===== src/rtl/instruction_fetch_unit.sv =====
// Instruction fetch: owns the PC, arbitrates the single memory port between
// redirects, stores and fetches, and buffers returned words toward decode.
module instruction_fetch_unit #(
    parameter int                    DATA_WIDTH = 32,
    parameter int                    ADDR_WIDTH = 6,
    parameter logic [ADDR_WIDTH-1:0] RESET_PC   = '0
) (
    input  logic                  clk,
    input  logic                  reset,
    input  logic                  Stall_i,
    input  logic                  Branch_Taken_i,
    input  logic [ADDR_WIDTH-1:0] Branch_Target_i,
    input  logic                  Jump_i,
    input  logic [ADDR_WIDTH-1:0] Jump_Target_i,
    input  logic                  Store_Req_i,
    input  logic [DATA_WIDTH-1:0] Store_Addr_i,
    input  logic [DATA_WIDTH-1:0] Store_Data_i,
    input  logic [DATA_WIDTH-1:0] Instruction_i,
    output logic [DATA_WIDTH-1:0] Address_o,
    output logic                  Write_Enable_o,
    output logic [DATA_WIDTH-1:0] Write_Data_o,
    output logic                  Store_Ack_o,
    output logic [DATA_WIDTH-1:0] Instruction_o,
    output logic [ADDR_WIDTH-1:0] PC_o,
    output logic                  Valid_o
);

    typedef struct packed {
        logic [DATA_WIDTH-1:0] data;
        logic [ADDR_WIDTH-1:0] pc;
    } ibuf_t;

    logic [ADDR_WIDTH-1:0] pc, inflight_pc, redirect_pc;
    logic                  inflight, valid, skid_vld;
    logic                  redirect, store_go, fetch_go;
    ibuf_t                 out_q, skid_q, ret_word;

    always_comb begin
        redirect    = Branch_Taken_i | Jump_i;
        redirect_pc = Branch_Taken_i ? Branch_Target_i : Jump_Target_i;
        // Reset gating keeps a held store request off the bus while in reset.
        store_go    = reset & ~redirect & Store_Req_i;
        fetch_go    = ~redirect & ~Store_Req_i & ~Stall_i & ~skid_vld;
        ret_word    = '{data: Instruction_i, pc: inflight_pc};
    end

    always_comb begin
        Address_o      = DATA_WIDTH'(pc);
        Write_Enable_o = 1'b0;
        Write_Data_o   = '0;
        Store_Ack_o    = 1'b0;
        if (store_go) begin
            Address_o      = Store_Addr_i;
            Write_Enable_o = 1'b1;
            Write_Data_o   = Store_Data_i;
            Store_Ack_o    = 1'b1;
        end
    end

    always_ff @(posedge clk or negedge reset) begin
        if (!reset) begin
            pc          <= RESET_PC;
            inflight    <= 1'b0;
            inflight_pc <= '0;
            skid_vld    <= 1'b0;
            skid_q      <= '0;
            out_q       <= '0;
            valid       <= 1'b0;
        end else if (redirect) begin
            // Word returning now belongs to the old path and is dropped.
            pc       <= redirect_pc;
            inflight <= 1'b0;
            skid_vld <= 1'b0;
            valid    <= 1'b0;
        end else begin
            inflight <= fetch_go;
            if (fetch_go) begin
                inflight_pc <= pc;
                pc          <= pc + ADDR_WIDTH'(1);
            end
            if (!Stall_i) begin
                if (skid_vld) begin
                    out_q    <= skid_q;
                    valid    <= 1'b1;
                    skid_vld <= 1'b0;
                end else if (inflight) begin
                    out_q <= ret_word;
                    valid <= 1'b1;
                end else begin
                    valid <= 1'b0;
                end
            end else if (inflight) begin
                // Issue is blocked while stalled, so one skid entry is enough.
                if (!valid) begin
                    out_q <= ret_word;
                    valid <= 1'b1;
                end else begin
                    skid_q   <= ret_word;
                    skid_vld <= 1'b1;
                end
            end
        end
    end

    assign Instruction_o = out_q.data;
    assign PC_o          = out_q.pc;
    assign Valid_o       = valid;

endmodule


===== config.mk =====
export PLATFORM = asap7
export DESIGN_NAME = instruction_fetch_unit
export DESIGN_NICKNAME = d
export VERILOG_FILES = /design/src/rtl/instruction_fetch_unit.sv
export SDC_FILE = /design/constraint.sdc
export NUM_CORES = 1
export LEC_CHECK = 0
export BUFFER_PORTS_ARGS = -buffer_cell BUFx4_ASAP7_75t_R
export CORE_ASPECT_RATIO = 1.5
export CORE_UTILIZATION = 30
export CORNER = TC
export DETAILED_ROUTE_END_ITERATION = 8
export PLACE_DENSITY = 0.65
export SLEW_MARGIN = 5
export SYNTH_ARGS = -nofsm -noshare
export SYNTH_HDL_FRONTEND = slang
export SYNTH_SLANG_ARGS = --single-unit

===== constraint.sdc =====
# times in ps, capacitances in fF
create_clock -name clk -period 240 [get_ports clk]
set_clock_uncertainty 10 [all_clocks]
set_input_delay 12 -clock clk [delete_from_list [all_inputs] [get_ports clk]]
set_output_delay 12 -clock clk [all_outputs]
set_load 2 [all_outputs]

Word level (Yosys, flattened, before mapping)
Index checks and enable logic that the tools add are counted.
W data, S select, Z words.

operators by class
  $add $sub $neg = 1
  equality and inequality tests = 4
  multiplexer cells = 21
  bitwise operators = 10
  reduce and logical (&&, ||, !) cells = 6

operators with widths
  kind                   count
  $mux W38               5
  $mux W32               2
  $mux W6                3
  $mux W1                11
  $reduce_and A4 Y1      2
  $add A6 B1 Y6 const B  1
  $ne A3 B1 Y1 const B   2
  $and A1 B1 Y1          5
  $not A1 Y1             4
  $reduce_and A2 Y1      2
  $reduce_bool A2 Y1     2
  $ne A2 B1 Y1 const B   1
  $ne A2 B2 Y1 const B   1
  $or A1 B1 Y1           1

word-level totals
  register bits after elaboration = 91
  output and inout port bits = 105
  logic and storage cells = 51

Longest topological paths before layout
Gate-level depths: netlist of run 1.

  word-level depth = 7
  mapped depth = 7
  gate-level depth less buffers = 5

Least setup slack after synthesis of run 1
OpenSTA, ideal clock, no wires.

  path kind = register to register
  start point = register skid_vld
  end point = register out_q, in the netlist Instruction_o[15]
  setup time = 18.8 ps
  arrival time = 224.3 ps
  data required time = 211.2 ps
  path slack = -13.1 ps
  stages on the path, launching flop included = 7
  period minus slack after synthesis = 253.1 ps
  path through = DFFASRHQNx1 > OR2x2 > BUFx2 > AOI21x1 > BUFx3 > BUFx2 > OA21x2

between the ends
  cells in the longest elaborated chain, start to end = 2
  elaborated cells between the ends (all ways) = 4
  those cells by class = mux (2); reduce/logical (2)

ends and longest elaborated chain
  item                                                             line  source
  start: declaration                                               34    logic inflight, valid, skid_vld;
  start signal: assignment                                         65    skid_vld <= 1'b0;
  start signal: assignment                                         73    skid_vld <= 1'b0;
  start signal: assignment                                         85    skid_vld <= 1'b0;
  $reduce_bool A2 Y1 (no line) / $mux W38 (equally long branches)  --
  $reduce_and A4 Y1 (no line) / $mux W38 (equally long branches)   --
  end signal: assignment                                           83    out_q <= skid_q;
  end signal: assignment                                           87    out_q <= ret_word;
  end signal: assignment                                           95    out_q <= ret_word;
  end: declaration                                                 36    ibuf_t out_q, skid_q, ret_word;

Several ways; a longest one is shown, not always the timed one.
A chain may end at the register's enable or synchronous reset.

Worst setup path after layout of run 1
  start point = register skid_vld
  end point = register out_q, in the netlist Instruction_o[8]

Same word-level chain as after synthesis.

==> flow_summary_export.csv, run 1 <==
group,metric,value,unit
sta,slew_violations,0,
power_and_ir_drop,pwr-share-clk,0.219,
synthesis,yosysSeqAreaShare,0.453,
floorplanning,initial_core_util,0.306,
critical_path,setup.worst_path.end_class,"flip-flop",
place,pre_cts_ws,-3.47,ps
synthesis,synthDistinctLibCells,27,
power_and_ir_drop,switching_power,351,uW
critical_path,worst_ep_arrival_time,287,ps
synthesis,syn_avg_cell_area,0.139,um^2
synthesis,yosysWarnings,1,
global_route,grt-ovfl-total,0,
power_and_ir_drop,internal-power,822,uW
route,ant_nets,0,
sta,rsz0062_at_grt,"true",
cts,clk_path_buf_depth,2,
sta,tightest_slew,215,ps
cts,cts_tree,"done",
synthesis,synth_ff_type,"DFFASRHQNx1",
place,io_buffers,218,
cells_and_area,nFillCells,1255,
power_and_ir_drop,p_per_area,9910,nW/um^2
synthesis,synth_top_area_frac,0.453,
power_and_ir_drop,ir_drop,0.00328,V
status,outcome,"finished, violations left",
cells_and_area,drive_gt1_frac,0.567,
synthesis,async_flop_share,1.00,
sta,finalCritPeriodShare,1.03,
sta,setup_slack,-8.34,ps
global_route,grt_pass1_vias,6526,
status,violations,"hold timing, setup timing",
route,firstDrtPassIters,4,
place,place_hpwl,1420,um
sta,hold_violations,3,
cts,cts.sinks,91,
min_path,hold_class,"in2async",
global_route,grt_pass1_wl,3090,um
cells_and_area,multi_input_area,36.1,um^2
route,dr_wl_m4,188,um
floorplanning,row_count,71,
sta,slew_headroom,0.328,
synthesis,syn_area,76.1,um^2
cts,insertion_delay,66,ps
floorplanning,core_region_area,248,um^2
power_and_ir_drop,swShare,0.300,
floorplanning,dieArea,323,um^2
cts,cts_buffers,9,
floorplanning,die_h,21.5,um
synthesis,synthTopCellsByArea,"DFFASRHQNx1, AND2x2, AO221x1, NAND2x1, OA21x2",
synthesis,yosysMostFrequentCell,"DFFASRHQNx1",
synthesis,synth_top_cell_by_area,"DFFASRHQNx1",
sta,holdWs,-0.918,ps
route,wl,2000,um
cts,path_clk_slew,27,ps
route,m3RoutedLength,1030,um
power_and_ir_drop,seqPwrFrac,0.427,
synthesis,ys_ff_latch,91,
synthesis,syn_inst,546,
route,post_drt_wl_per_cell,1.78,um
cells_and_area,register_area,34.5,um^2
route,dr_total_vias,6511,
place,place_area,106,um^2
run,cap_violations,0,
sta,period_needed,248,ps
floorplanning,ios,219,
critical_path,crit_type,"reg2reg",
sta,max_freq,4030,MHz
sta,setup_viol,41,
power_and_ir_drop,combPwrFrac,0.353,
place,dp.cells,978,
cells_and_area,diodes,0,
cells_and_area,syn_to_final_growth,55.5,%
global_route,gr-usage-all-layers,0.0742,
route,drtIter0Drc,172,
critical_path,critPathLaunchType,"flip-flop",
cts,cts_max_level,3,
global_route,grt_max_degree,64,
critical_path,crit_fanout,22,
power_and_ir_drop,leakage,0.107,uW
cells_and_area,final_area,118,um^2
critical_path,crit_required,279,ps
route,wl_m2,640,um
place,place_congestion,0.543,
floorplanning,fp.dieW,15.0,um
cells_and_area,layoutNonFillerInstCount,1125,
cells_and_area,fin_nets,1092,
cts,cts_root_buf,"BUFx4",
route,drc,0,
route,routed_via_density,5.79,
synthesis,synth_common_cells,"DFFASRHQNx1, AND2x2, NAND2x1, AO21x1, INVx1",
## timing repair
item | 4_1_cts | 5_1_grt
resized for setup | 6 | 22
setup endpoints to repair | 38 | 85
hold buffers | 119 | 0
cloned | 0 | 5
hold endpoints to repair | 144 | 0
setup buffers | 5 | 2
pin swaps | 1 | 11
## layout by cell type (no fill, tap or decap), types with 2 or more instances in the layout
cell type and count:
BUFx3 20, AND2x4 2, OA21x2 41, TIEHIx1 91, BUFx4 222, INVx1 42
INVx2 3, AO221x1 38, XOR2x2 2, INVx3 2, AND3x4 2, NOR2x2 2
OR2x2 34, OA211x2 2, NOR2x1 40, AND2x2 75, INVx5 2, DFFASRHQNx1 91
BUFx12f 3, NAND2x1 48, OR5x1 4, OR3x1 2, AO21x1 46, OR4x1 5
BUFx2 122, BUFx6f 11, AOI21x1 14, BUFx4f 6, BUFx10 4
## power groups by stage
stage	Combinational [uW]	Sequential [uW]	Clock, uW
3_3_place_gp	374	515	0
3_5_place_dp	375	515	0
2_1_floorplan	192	514	0
6_report	414	501	257
5_1_grt	436	505	274
4_1_cts	415	502	261
## state kept, by name (all words and copies together) (netlist names)
signal / cells
Instruction_o: 32
PC_o: 6
Valid_o: 1
inflight: 1
inflight_pc: 6
pc: 6
skid_q: 38
skid_vld: 1
## metrics by stage
step / utilization / power (uW) / TNS [ps]
floorplan: - / 706 / -28.9
CTS: 0.470 / 1180 / -183
finish: 0.476 / 1170 / -220
global route: 0.476 / 1210 / -546
global placement: 0.426 / 888 / 0
detailed placement: 0.426 / 890 / -35.3
## critical path, cell delays in order (launching register included)
cell and delay (ps):
DFFASRHQNx1 83, NOR2x2 30, BUFx10 34, OR2x2 23, AO221x1 23, OA21x2 22
## worst paths after layout
check | slack (ps) | cells after the start | start | end
worst min register to register | 48 | 1 | skid_q[0] | skid_q[0]
min in group clk | 9 | 3 | Stall_i | skid_vld
max in group asynchronous | 156 | 3 | reset | skid_q[11]
worst max-delay path | -8 | 5 | skid_vld | Instruction_o[8]
worst max register to register | -8 | 5 | skid_vld | Instruction_o[8]
worst min-delay path | -0.9 | 3 | reset | pc[4]
## area by class of cell
cell class,count,area share
clock buffer,11,0.0101
clock inverter,5,0.00370
inverter,45,0.0170
multi-input combinational,363,0.305
sequential,91,0.291
tap,142,0.0350
tie,91,0.0336
timing repair buffer,377,0.304
## per-layer routing
layer  global-route usage  share of wire  up-vias
M1                      -              -     2573
M2                  0.137           0.32     3418
M7                      0              0        -
M6                      0              0        0
M4                 0.0288          0.094      137
M3                  0.161           0.51      383
M5                 0.0353          0.070        0
## kinds of logic (layout without fill, tap and decap cells)
family	Yosys count	count (layout)	share of synthesized area
AOI/OAI and AO/OA	144	144	0.210
buffers and inverters	91	438	0.0781
other	1	91	0.000575
DFF	91	91	0.453
and+or+nand+nor	216	216	0.251
xor gates and xnor gates	3	3	0.00651
(Power assumes the default switching activity.)
==> run 2: changes to the inputs <==
Settings changed: PLACE_DENSITY 0.65 to 0.63, REMOVE_ABC_BUFFERS set to 1.
Clock period 240 ps to 270 ps, I/O delays scaled along.
==> flow_summary_export.csv, run 2 (synthesized netlist as in run 1, its figures left out) <==
group,metric,value,unit
floorplanning,initial_core_util,0.306,
cells_and_area,fin_nets,1081,
global_route,grt_pass1_wl,3150,um
critical_path,r2r-start,"Valid_o",
route,post_drt_wl_per_cell,1.75,um
cells_and_area,final_cell_mix,"BUFx4, BUFx2, DFFASRHQNx1, TIEHIx1, AND2x2",
critical_path,setup.worst_path.end_class,"flip-flop",
sta,holdWs,-0.605,ps
route,routed_via_density,5.76,
cts,clk_path_buf_depth,2,
route,ant_nets,0,
min_path,hold_class,"in2async",
floorplanning,ios,219,
critical_path,critPathTopFamily,"simple AND/OR/NAND/NOR gates",
critical_path,crit_type,"reg2reg",
cells_and_area,layout_commonest_cell,"BUFx4",
route,firstDrtPassIters,4,
place,place_congestion,0.645,
route,wl,1950,um
critical_path,crit_top_cell,"NOR2x1",
critical_path,critPathLaunchType,"flip-flop",
global_route,gr-usage-all-layers,0.0751,
cells_and_area,diodes,0,
status,violations,"hold timing",
cells_and_area,largest_register_ffs,38,
sta,tightest_slew,179,ps
global_route,grt_max_degree,59,
floorplanning,die_h,21.5,um
cells_and_area,regMostFlops,"skid_q",
route,drtIter0Drc,141,
global_route,grt-ovfl-total,0,
cells_and_area,layoutNonFillerInstCount,1114,
place,place_hpwl,1440,um
power_and_ir_drop,combPwrFrac,0.336,
global_route,use_m4,0.0441,
critical_path,r2r_end,"skid_q[32]",
critical_path,crit_chain,"NOR2x1 > AND3x2 > BUFx12f > NOR2x1 > AO21x1 > BUFx2",
global_route,gr-usage-m2,0.147,
critical_path,ff2ff_setup_slack,6,ps
sta,finalCritPeriodShare,0.979,
sta,tns,0,ps
floorplanning,core_region_area,248,um^2
floorplanning,fp.dieW,15.0,um
critical_path,critPathMaxStageDelay,78,ps
sta,setup_slack,5.79,ps
cts,path_clk_slew,27,ps
sta,slew_headroom,0.440,
sta,period_needed,264,ps
cts,insertion_delay,66,ps
critical_path,crit_required,321,ps
sta,hold_violations,1,
global_route,top_usage_layer,"M3",
power_and_ir_drop,swShare,0.280,
power_and_ir_drop,switching_power,298,uW
floorplanning,dieArea,323,um^2
power_and_ir_drop,seqPwrFrac,0.418,
status,outcome,"finished, violations left",
run,cap_violations,0,
place,place_area,105,um^2
power_and_ir_drop,power,1070,uW
global_route,grt_pass1_vias,6430,
floorplanning,row_count,71,
route,drc,0,
cts,cts_root_buf,"BUFx4",
power_and_ir_drop,ir_drop,0.00285,V
cts,cts_buffers,9,
critical_path,critPathBufInv,2,
global_route,m3_usage,0.150,
power_and_ir_drop,p_per_area,9170,nW/um^2
cells_and_area,final_area,116,um^2
sta,rsz0062_at_grt,"false",
place,io_buffers,218,
cts,cts_tree,"done",
cells_and_area,nFillCells,1300,
cells_and_area,drive_gt1_frac,0.558,
cells_and_area,syn_to_final_growth,52.6,%
power_and_ir_drop,pwr-share-clk,0.245,
cts,cts.sinks,91,
critical_path,crit_path_top_delay_cell,"DFFASRHQNx1",
place,dp.cells,975,
cts,cts_max_level,3,
critical_path,crit_fanout,45,
route,dr_total_vias,6416,
critical_path,ff2ff_path_depth,6,
place,pre_cts_ws,12.6,ps
power_and_ir_drop,leakage,0.104,uW
critical_path,worst_ep_arrival_time,315,ps
power_and_ir_drop,internal-power,768,uW
sta,slew_violations,0,
sta,setup_viol,0,
sta,max_freq,3780,MHz
==> run 2: cell types whose count changed in the layout (fill, tap and decap cells not counted), sizes merged <==
| cell | before | now |
|---|---|---|
| INV | 50 | 45 |
| BUF | 388 | 382 |
==> run 2: metal layers <==
metal  share of wire  wire (um)
M2              0.36        701
M4              0.12        242
M7                 0          0
M6                 0          0
M3              0.47        928
M5             0.042         82
==> run 2: repair_timing <==
action | CTS | global route
endpoints found under the hold margin | 120 | 1
gates resized for setup | 0 | 5
endpoints found under the setup margin | 0 | 33
hold buffers | 120 | 1
setup buffers | 0 | 2
==> run 2: final cells by class <==
| cell class | count | area, um^2 | area share |
|---|---|---|---|
| Clock buffer | 16 | 1.97 | 0.0169 |
| Inverter | 45 | 2.00 | 0.0172 |
| Multi-Input combinational cell | 363 | 35.6 | 0.307 |
| Sequential cell | 91 | 34.5 | 0.297 |
| Tap cell | 142 | 4.14 | 0.0356 |
| Tie cell | 91 | 3.98 | 0.0343 |
| Timing Repair Buffer | 366 | 34.0 | 0.292 |
==> run 2: through the flow <==
stage                     hold slack (ps)  utilization
after floorplan                     -17.7            -
after global placement               36.8        0.423
after detailed placement             37.1        0.423
after CTS                            1.79        0.466
after global routing                0.735        0.468
final                              -0.605        0.468
==> run 2: worst max-delay path by stage <==
stage / start / end / cells past startpoint
6_report: Valid_o / skid_q[32] / 6
5_1_grt: Valid_o / skid_q[32] / 6
4_1_cts: skid_vld / Instruction_o[4] / 5
3_5_place_dp: skid_vld / Instruction_o[4] / 5
3_3_place_gp: skid_vld / Instruction_o[4] / 5
2_1_floorplan: skid_vld / Instruction_o[0] / 4
==> run 2: power groups by stage <==
stage | Clock [uW] | Combinational, uW | Sequential [uW]
after detailed placement | 0 | 332 | 458
after global placement | 0 | 331 | 458
after CTS | 265 | 361 | 447
final | 261 | 358 | 446
after global routing | 276 | 378 | 449
after floorplan | 0 | 166 | 457
==> run 2: tightest hold or removal path: cells and delay by family <==
kind                   cells  cell delay (ps)
buffers and inverters      4               98
==> run 3: changes to the inputs <==
Settings changed: SETUP_SLACK_MARGIN set to 10.0.
==> flow_summary_export.csv, run 3 (synthesized netlist as in run 1, its figures left out) <==
group,metric,value,unit
status,outcome,"finished, violations left",
status,violations,"hold timing",
sta,max_freq,3930,MHz
route,ant_nets,0,
global_route,grt_pass1_vias,6430,
cts,cts_root_buf,"BUFx4",
floorplanning,dieArea,323,um^2
place,io_buffers,218,
sta,hold_violations,1,
power_and_ir_drop,combPwrFrac,0.336,
place,place_hpwl,1440,um
cells_and_area,syn_to_final_growth,52.8,%
global_route,grt_pass1_wl,3150,um
run,cap_violations,0,
sta,tightest_slew,174,ps
cts,cts_max_level,3,
sta,period_needed,255,ps
place,place_congestion,0.645,
power_and_ir_drop,swShare,0.279,
power_and_ir_drop,p_per_area,9160,nW/um^2
cells_and_area,final_cell_mix,"BUFx4, BUFx2, DFFASRHQNx1, TIEHIx1, AND2x2",
cells_and_area,drive_gt1_frac,0.560,
sta,finalCritPeriodShare,0.943,
cells_and_area,regMostFlops,"skid_q",
sta,rsz0062_at_grt,"true",
min_path,hold_class,"in2async",
route,post_drt_wl_per_cell,1.77,um
floorplanning,die_h,21.5,um
route,dr_wl_m4,238,um
cts,cts.sinks,91,
route,dr_total_vias,6417,
power_and_ir_drop,leakage,0.104,uW
power_and_ir_drop,seqPwrFrac,0.419,
floorplanning,ios,219,
cells_and_area,diodes,0,
route,wl_m2,717,um
route,m3RoutedLength,933,um
critical_path,crit_required,322,ps
power_and_ir_drop,internal-power,767,uW
power_and_ir_drop,switching_power,297,uW
cts,cts_tree,"done",
cells_and_area,fin_nets,1081,
global_route,gr-usage-all-layers,0.0751,
cells_and_area,largest_register_ffs,38,
floorplanning,fp.dieW,15.0,um
power_and_ir_drop,pwr-share-clk,0.245,
critical_path,worst_ep_arrival_time,306,ps
global_route,grt_max_degree,59,
sta,slew_headroom,0.456,
cts,insertion_delay,66,ps
power_and_ir_drop,ir_drop,0.00286,V
route,wl,1970,um
critical_path,setup.worst_path.end_class,"flip-flop",
critical_path,critPathLaunchType,"flip-flop",
cts,path_clk_slew,27,ps
floorplanning,core_region_area,248,um^2
critical_path,crit_fanout,25,
sta,setup_viol,0,
route,firstDrtPassIters,4,
floorplanning,row_count,71,
global_route,grt-ovfl-total,0,
sta,slew_violations,0,
route,highest_layer,"M5",
route,drtIter0Drc,129,
cts,cts_buffers,9,
floorplanning,initial_core_util,0.306,
critical_path,crit_type,"reg2reg",
sta,holdWs,-0.733,ps
power_and_ir_drop,power,1060,uW
cells_and_area,layout_commonest_cell,"BUFx4",
cts,clk_path_buf_depth,2,
route,routed_via_density,5.76,
route,drc,0,
run 3: stage by stage:
step	setup TNS, ps	setup WS, ps	utilization	instance area, um^2	cells
finish	0	15.3	0.468	116	1114
global route	0	7.57	0.468	116	1114
CTS	0	13.4	0.466	116	1110
detailed placement	0	12.6	0.423	105	975
global placement	0	16.7	0.423	105	975
floorplan	-14771	-171	-	76.1	590
run 3: power groups by stage:
stage / Combinational (uW) / Sequential [uW] / Clock [uW]
global route: 378 / 449 / 276
finish: 358 / 446 / 261
CTS: 361 / 447 / 265
detailed placement: 332 / 458 / 0
global placement: 331 / 458 / 0
floorplan: 166 / 457 / 0
run 3: per-layer routing:
metal	vias up	GRT usage
M1	2550	-
M2	3433	0.147
M3	356	0.150
M4	78	0.0441
M5	0	0.0277
M6	0	0
M7	-	0
run 3: layout make-up:
class | instances | area [um^2]
Fill cell | 1295 | 132
Multi-Input combinational cell | 363 | 35.7
Sequential cell | 91 | 34.5
Timing Repair Buffer | 366 | 34.0
Tap cell | 142 | 4.14
Tie cell | 91 | 3.98
Inverter | 45 | 2.00
Clock buffer | 16 | 1.97
run 3: path summary, 6_finish.rpt:
kind | from | end | slack (ps) | depth (start not counted)
worst min register to register | skid_q[2] | skid_q[2] | 48 | 1
worst max register to register | Valid_o | skid_q[13] | 15 | 6
worst max-delay path | Valid_o | skid_q[13] | 15 | 6
max in group asynchronous | reset | skid_q[32] | 200 | 3
min in group clk | Store_Req_i | inflight | 4 | 4
worst min-delay path | reset | Instruction_o[13] | -0.7 | 4
run 3: repair_timing:
| action | 4_1_cts | 5_1_grt |
|---|---|---|
| hold buffers | 119 | 1 |
| gates cloned | 0 | 1 |
| setup endpoints to repair | 10 | 55 |
| endpoints found under the hold margin | 120 | 1 |
| pin swaps | 0 | 1 |
| resized for setup | 2 | 10 |
| setup buffers | 0 | 2 |
run 3: critical path, cell delays in order (launching register included):
cell,delay [ps]
DFFASRHQNx1,78
NOR2x1,21
AND3x2,40
BUFx6f,30
NOR2x1,17
AO21x1,24
BUFx2,19
